## src/rtl/regfile_mp_if.sv

```systemverilog
// regfile_mp_if: bundle of the read, write and scoreboard signals of the register file.
//
// master: decode/writeback side; drives addresses, write data and scoreboard strobes.
// slave : the register file; drives read data, read busy flags and any_busy.
//
// Signals:
//   re       read enable; rd/rbusy hold when low
//   rr       packed read addresses, port i at rr[i*AW +: AW]
//   rd       packed registered read data, port i at rd[i*XLEN +: XLEN]
//   rbusy    registered busy flag of each read address
//   we/wr/wd write enable, address, data
//   iss      issue strobe, marks iss_rd busy
//   iss_rd   destination register being issued
//   flush    synchronous clear of every busy bit
//   any_busy OR of all busy bits
interface regfile_mp_if #(
  parameter int unsigned XLEN = 32,
  parameter int unsigned NREG = 32,
  parameter int unsigned NRP  = 2
);
  localparam int unsigned AW = $clog2(NREG);

  logic                 re;
  logic [NRP*AW-1:0]    rr;
  logic [NRP*XLEN-1:0]  rd;
  logic [NRP-1:0]       rbusy;
  logic                 we;
  logic [AW-1:0]        wr;
  logic [XLEN-1:0]      wd;
  logic                 iss;
  logic [AW-1:0]        iss_rd;
  logic                 flush;
  logic                 any_busy;

  modport master (
    output re, rr, we, wr, wd, iss, iss_rd, flush,
    input  rd, rbusy, any_busy
  );

  modport slave (
    input  re, rr, we, wr, wd, iss, iss_rd, flush,
    output rd, rbusy, any_busy
  );
endinterface

```

## src/rtl/regfile_mp.sv

```systemverilog
// regfile_mp: parametrised multi-read-port integer register file with a busy scoreboard.
//
// x0 is hardwired to zero and is never busy. Each read port registers the addressed data and
// busy bit on a rising edge with re=1 (one cycle latency). Writeback writes data and clears
// the busy bit; issue sets it; flush clears every busy bit with top priority.
//
// Ports:
//   clk  clock, rising edge
//   rst  asynchronous active-low reset
//   bus  regfile_mp_if.slave (see the interface file for the individual signals)
//
// Build option:
//   REGFILE_BYPASS_EN  when defined, a read of the register written in the same cycle
//                      captures the write data and the post-update busy bit. When undefined,
//                      reads see the pre-write value and pre-update busy bit.
module regfile_mp #(
  parameter int unsigned XLEN = 32,
  parameter int unsigned NREG = 32,
  parameter int unsigned NRP  = 2
) (
  input logic         clk,
  input logic         rst,
  regfile_mp_if.slave bus
);
  localparam int unsigned AW = $clog2(NREG);

  // Architectural state
  logic [NREG-1:0][XLEN-1:0] regs_q, regs_d;
  logic [NREG-1:0]           busy_q, busy_d;

  // Registered read ports
  logic [NRP-1:0][XLEN-1:0]  rd_q, rd_d;
  logic [NRP-1:0]            rbusy_q, rbusy_d;

  logic [NRP-1:0][AW-1:0]    raddr;
  logic                      wr_hit;

  assign raddr  = bus.rr;
  // Writes to x0 are dropped everywhere, so qualify the enable once.
  assign wr_hit = bus.we && (bus.wr != '0);

  // Register array next state
  always_comb begin
    regs_d = regs_q;
    if (wr_hit) begin
      regs_d[bus.wr] = bus.wd;
    end
    regs_d[0] = '0;
  end

  // Scoreboard next state: flush > issue set > writeback clear > hold
  always_comb begin
    busy_d = busy_q;
    for (int unsigned r = 1; r < NREG; r++) begin
      if (bus.flush) begin
        busy_d[r] = 1'b0;
      end else if (bus.iss && (bus.iss_rd == AW'(r))) begin
        busy_d[r] = 1'b1;
      end else if (bus.we && (bus.wr == AW'(r))) begin
        busy_d[r] = 1'b0;
      end
    end
    busy_d[0] = 1'b0;
  end

  // Read port next state
  always_comb begin
    rd_d    = rd_q;
    rbusy_d = rbusy_q;
    if (bus.re) begin
      for (int unsigned i = 0; i < NRP; i++) begin
`ifdef REGFILE_BYPASS_EN
        if (wr_hit && (raddr[i] == bus.wr)) begin
          rd_d[i]    = bus.wd;
          rbusy_d[i] = busy_d[raddr[i]];
        end else begin
          rd_d[i]    = regs_q[raddr[i]];
          rbusy_d[i] = busy_q[raddr[i]];
        end
`else
        rd_d[i]    = regs_q[raddr[i]];
        rbusy_d[i] = busy_q[raddr[i]];
`endif
      end
    end
  end

  always_ff @(posedge clk or negedge rst) begin
    if (!rst) begin
      regs_q  <= '0;
      busy_q  <= '0;
      rd_q    <= '0;
      rbusy_q <= '0;
    end else begin
      regs_q  <= regs_d;
      busy_q  <= busy_d;
      rd_q    <= rd_d;
      rbusy_q <= rbusy_d;
    end
  end

  assign bus.rd       = rd_q;
  assign bus.rbusy    = rbusy_q;
  assign bus.any_busy = |busy_q;

endmodule

```

## src/flat_wrapper.sv

```systemverilog
// flat-port wrapper written by rule: the top's interface ports become plain ports
module regfile_mp_flat 
#(
  parameter int unsigned XLEN = 32,
  parameter int unsigned NREG = 32,
  parameter int unsigned NRP  = 2
)
  (clk, rst, bus_re, bus_rr, bus_we, bus_wr, bus_wd, bus_iss, bus_iss_rd, bus_flush, bus_rd, bus_rbusy, bus_any_busy);
  regfile_mp_if #(.XLEN(XLEN), .NREG(NREG), .NRP(NRP)) bus_i ();
  input logic clk;
  input logic rst;
  input wire logic [$bits(bus_i.re)-1:0] bus_re;
  input wire logic [$bits(bus_i.rr)-1:0] bus_rr;
  input wire logic [$bits(bus_i.we)-1:0] bus_we;
  input wire logic [$bits(bus_i.wr)-1:0] bus_wr;
  input wire logic [$bits(bus_i.wd)-1:0] bus_wd;
  input wire logic [$bits(bus_i.iss)-1:0] bus_iss;
  input wire logic [$bits(bus_i.iss_rd)-1:0] bus_iss_rd;
  input wire logic [$bits(bus_i.flush)-1:0] bus_flush;
  output wire logic [$bits(bus_i.rd)-1:0] bus_rd;
  output wire logic [$bits(bus_i.rbusy)-1:0] bus_rbusy;
  output wire logic [$bits(bus_i.any_busy)-1:0] bus_any_busy;
  assign bus_i.re = bus_re;
  assign bus_i.rr = bus_rr;
  assign bus_i.we = bus_we;
  assign bus_i.wr = bus_wr;
  assign bus_i.wd = bus_wd;
  assign bus_i.iss = bus_iss;
  assign bus_i.iss_rd = bus_iss_rd;
  assign bus_i.flush = bus_flush;
  assign bus_rd = bus_i.rd;
  assign bus_rbusy = bus_i.rbusy;
  assign bus_any_busy = bus_i.any_busy;
  regfile_mp #(.XLEN(XLEN), .NREG(NREG), .NRP(NRP)) u_core (.clk(clk), .rst(rst), .bus(bus_i));
endmodule
```

## config.mk

```make
export PLATFORM = ihp-sg13g2
export DESIGN_NAME = regfile_mp_flat
export DESIGN_NICKNAME = d
export VERILOG_FILES = /design/src/rtl/regfile_mp_if.sv /design/src/rtl/regfile_mp.sv /design/src/flat_wrapper.sv
export SDC_FILE = /design/constraint.sdc
export NUM_CORES = 2
export LEC_CHECK = 0
export BUFFER_PORTS_ARGS = -buffer_cell sg13g2_buf_2
export CAP_MARGIN = 20
export CORE_MARGIN = 20
export CORE_UTILIZATION = 44
export CTS_BUF_LIST = sg13g2_buf_8
export DETAILED_ROUTE_END_ITERATION = 12
export PLACE_DENSITY_LB_ADDON = 0.08
export REMOVE_ABC_BUFFERS = 1
export SLEW_MARGIN = 20
export SYNTH_ARGS = -nofsm -noshare
export SYNTH_HDL_FRONTEND = slang
export SYNTH_SLANG_ARGS = --single-unit
```

## constraint.sdc

```tcl
create_clock -name clk -period 1.1 [get_ports clk]
set_input_delay 0.11 -clock clk [delete_from_list [all_inputs] [get_ports clk]]
set_output_delay 0.11 -clock clk [all_outputs]
set_load 0.1 [all_outputs]
```

**Word-level counts from Yosys, hierarchy flattened**

Cells that the tools add are included.
Widths: inputs -> output; s select.

- Bits in registers: 1089
- Bits of input ports: 58
- Output and inout port bits: 67
- Logic and storage cells: 332

- Order comparisons: 4
- Equal/unequal tests: 62
- Muxes and demuxes: 104
- Reduce and logical (&&, ||, !) cells: 97

Operators with widths:

| cell | number |
|---|---|
| $bwmux 1024 | 1 |
| $bmux 32 s5 | 2 |
| $demux 32 s5 | 1 |
| $eq 5x5->1 const B | 32 |
| $mux 32 | 3 |
| $mux 1 | 95 |
| $reduce_bool 3->1 | 31 |
| $eq 5x4->1 const B | 16 |
| $logic_and 1x1->1 | 64 |
| $eq 5x3->1 const B | 8 |
| $reduce_or 31->1 | 1 |
| $eq 5x2->1 const B | 4 |
| $lt 5x6->1 const B | 3 |
| $bmux 1 s5 | 2 |
| $eq 5x1->1 const B | 2 |
| $ge 5x1->1 const B | 1 |
| $reduce_bool 5->1 | 1 |

**Depth between registers and ports, before layout**

- Depth after elaboration: 5
- Gate-level depth with buffers: 9
- Depth with buffers taken out: 6

**Least setup slack after synthesis**

Ideal clock, no wire load.

- Path kind: input -> register
- Start: in bus_rr[2]
- End: reg u_core.rd_q (netlist bit u_core.bus.rd[31])
- Setup time: 123 ps
- Data arrival time: 981 ps
- Data required time: 977 ps
- Path slack: -4 ps
- Cell stages on the path: 7
- Buffers on the path: 3
- Cells stage by stage: buf_8 > buf_8 > buf_4 > mux4_1 > mux2_1 > a221oi_1 > nand2_1

- Longest elaborated chain between the ends: 2

RTL lines:

| what | line | source |
|---|---|---|
| start, declared | flat_wrapper.sv:13 | `input wire logic [$bits(bus_i.rr)-1:0] bus_rr;` |
| $bmux 32 s5 | regfile_mp.sv:81 | `rd_d[i] = regs_q[raddr[i]];` |
| $mux 32 (implied by the code) | regfile_mp.sv:81 |  |
| end signal, assigned | regfile_mp.sv:97 | `rd_q <= rd_d;` |
| end, declared | regfile_mp.sv:32 | `logic [NRP-1:0][XLEN-1:0] rd_q, rd_d;` |

No other way between the ends. The select of a mux whose other input is x is not followed.
A chain may end at the register's enable or synchronous reset.

**Worst setup path in the final report**

- Start: reg u_core.busy_q[9]
- End: out bus_any_busy

- Longest elaborated chain between the ends: 1

RTL lines:

| what | line | source |
|---|---|---|
| start, declared | regfile_mp.sv:29 | `logic [NREG-1:0] busy_q, busy_d;` |
| start signal, assigned | regfile_mp.sv:96 | `busy_q <= busy_d;` |
| $reduce_or 31->1 | regfile_mp.sv:104 | `assign bus.any_busy = \|busy_q;` |
| end, declared | flat_wrapper.sv:22 | `output wire logic [$bits(bus_i.any_busy)-1:0] bus_any_busy;` |

No other way between the ends.

==> metrics.md <==
| Metric | Value |
|---|---|
| Netlist Area Pre-Place | 108000 µm² |
| Setup violators final | 1 |
| R2R depth | 7 |
| Count of final hold-check violations | 0 |
| Max-slew violations | 0 |
| Cells after Synth | 4054 |
| Total power draw | 0.109 W |
| Peak VDD IR | 0.00938 V |
| Cell variety after synth | 33 |
| Vias in the first global route | 41900 |
| Final net count | 5198 |
| Drt total wl | 280 mm |
| Post-DP HPWL | 216 mm |
| Final worst setup slack | -367 ps |
| Initial antenna violation count | 0 |
| Avg WL per Cell | 54.5 µm |
| Tmin final | 1470 ps |
| Post-synth top flop | dfrbpq_1 |
| DRT Pass-1 Iters | 4 |
| F_max | 682 MHz |
| Chip width | 535 µm |
| Std cell rows | 130 |
| CP required | 990 ps |
| Area after DPL | 120000 µm² |
| Top-count cell post-synth | mux2_1 |
| Synthesized flop and latch total | 1089 |
| Crit share post-route | 133% |
| Num CTS Buffers | 186 |
| Overflow after GRT | 0 |
| Unrepaired setup endpoints after global routing | yes |
| Initial Utilization | 44.3% |
| Core area | 243000 µm² |
| I/O Buffers | 124 |
| Worst hold-check path type | in2reg |
| Die ar. | 286000 µm² |
| Slew Limit Headroom | 83.7% |
| Skew-Pair Late Insertion Delay | 490 ps |
| Clk root buf | buf_8 |
| Top cell type by total area after synthesis | dfrbpq_1 |
| Failing checks | fanout limit, setup timing |
| Fin area | 127000 µm² |
| Fill count | 12400 |
| Tap cells | 0 |
| Utilization after layout | 52.2% |
| Sequential-to-total area share from yosys stat | 49.5% |
| Status | finished, violations left |
| Largest net degree at the start of global routing | 17 |
| Crit-path max FO | 4 |
| Hold depth | 5 |
| Routed via count | 38900 |
| Clock Tree Buf Depth | 4 |
| Ranking of synthesized cells by area | dfrbpq_1 (50%), mux2_1 (20%), mux4_1 (16%) |
| Sink Count | 1089 |
| # IOs | 125 |
| Post-synth top cells | mux2_1 (1200), dfrbpq_1 (1089), mux4_1 (461) |
| Initial DRC count | 1932 |
| Diodes inserted | 0 |
| Vias/cell | 7.54 |
| First-pass GRT wire length | 392 mm |
| Pwr per Cell Area | 860 nW/µm² |
| Global placement routability congestion | 0.483 |
| Skew final | 16.7 ps |
| DR DRC count | 0 |
| CTS tree | built |
| Startpoint types | register |
| DIE HEIGHT | 535 µm |
| Reg2Reg Setup Slack | 80 ps |
| Share of the synthesized area in the top cell type | 49.5% |
| Max-Cap Viols | 0 |
| Overall Global Routing Usage | 12.4% |
| Clk pin slew, worst setup/hold paths | 30 ps |
| Crit end category | primary output |
| Area grow syn2layout | 17.7% |
| Leak | 8420 nW |
| H-tree depth | 5 |
| Layout cell share with drive strength beyond 1 | 21.6% |
| Syn Area/Cell | 26.6 µm² |
| Yosys warnings | 1 |
| Pins over their fanout limit | 1 |
| Arr. time, crit path | 1360 ps |
| CP Class | reg2out |
| Slew @ Worst Pin | 409 ps |
| DRT antenna net count | 0 |
-- layer usage --
layer	up-vias	part of all wire (%)	routed length [µm]	GRT usage (%)
Metal1	19000	-	-	-
Metal2	19200	50	141000	28.4
Metal3	630	48	134000	21.4
Metal4	12	2.0	5500	0.310
Metal5	-	0.023	65	0
-- worst paths after layout --
path                                                 from                             end
setup / recovery             u_core.busy_q[9]$_DFFE_PN0P_                    bus_any_busy
min in group asynchronous                             rst  u_core.regs_q[228]$_DFFE_PN0P_
setup reg to reg           u_core.regs_q[757]$_DFFE_PN0P_   u_core.bus.rd[53]$_DFFE_PN0P_
hold reg to reg             u_core.regs_q[46]$_DFFE_PN0P_   u_core.regs_q[46]$_DFFE_PN0P_
hold / removal                                     bus_re   u_core.bus.rd[10]$_DFFE_PN0P_
max in group asynchronous                             rst  u_core.regs_q[625]$_DFFE_PN0P_
-- layout make-up --
cell class / instances / area [µm²] / share of cell area (%)
Sequential cell: 1089 / 53400 / 42.1
Multi-Input combinational cell: 2416 / 46700 / 36.8
Timing Repair Buffer: 1393 / 21700 / 17.1
Clock buffer: 196 / 4620 / 3.65
Inverter: 54 / 319 / 0.252
Clock inverter: 3 / 18.1 / 0.0143
-- layout by cell type, fill, tap and decap left out, types with 12 or more instances in the layout --
cell type,synthesis,final
mux2_1,1200,1200
dfrbpq_1,1089,1047
buf_8,162,530
buf_1,158,498
mux4_1,461,461
buf_2,76,267
a22oi_1,144,144
buf_4,88,138
nor2_1,130,128
buf_16,11,112
o21ai_1,96,96
nand2_1,81,81
a221oi_1,75,75
a21oi_1,61,61
inv_1,50,52
dlygate4sd3_1,0,44
dfrbpq_2,0,42
nand2b_1,29,29
nor3_1,25,24
nor2b_1,24,24
nand3_1,17,17
nor4_1,16,12
and2_1,12,12
-- flip-flops by register name, indices dropped and copies added (netlist names) --
name	flops
u_core.busy_q	31
u_core.regs_q	992
u_core.bus.rd	64
u_core.bus.rbusy	2
-- cells by family (layout without fill, tap and decap cells) --
family / count (synthesis) / in the layout / share of synthesized area [%]
buf+inv: 549 / 1646 / 7.20
mux: 1661 / 1661 / 36.5
compound gates: 386 / 386 / 3.90
flops: 1089 / 1089 / 49.5
simple gates: 369 / 369 / 2.86
-- critical path, cell delays in order, from the launching register on --
cell and delay, ps:
dfrbpq_2 210, nor4_2 140, nand4_1 200, or2_2 220, buf_16 100
-- stage by stage --
| step | hold slack [ps] | cells | setup slack (ps) | setup TNS [ps] |
|---|---|---|---|---|
| 6_report | 129 | 5151 | -367 | -367 |
| 5_1_grt | 64.7 | 5151 | -497 | -504 |
| 4_1_cts | 7.40 | 5141 | -442 | -535 |
| 3_5_place_dp | 309 | 4896 | -737 | -127800 |
| 3_3_place_gp | 304 | 4889 | -536 | -118380 |
| 2_1_floorplan | 166 | 3559 | -773 | -728430 |
-- report_power, final --
group	internal (W)	switching [W]	total, W
Clock	0.0132	0.0109	0.0241
Sequential	0.0633	0.00402	0.0673
Combinational	0.0107	0.00702	0.0177
Total	0.0871	0.0219	0.109
-- what timing repair did --
action                     4_1_cts  5_1_grt
hold endpoints to repair       758       16
pin swaps                        4       10
resized for setup              123       62
setup endpoints to repair       73       63
hold buffers                    43        2
setup buffers                    3        9
(Power assumes the default switching activity.)
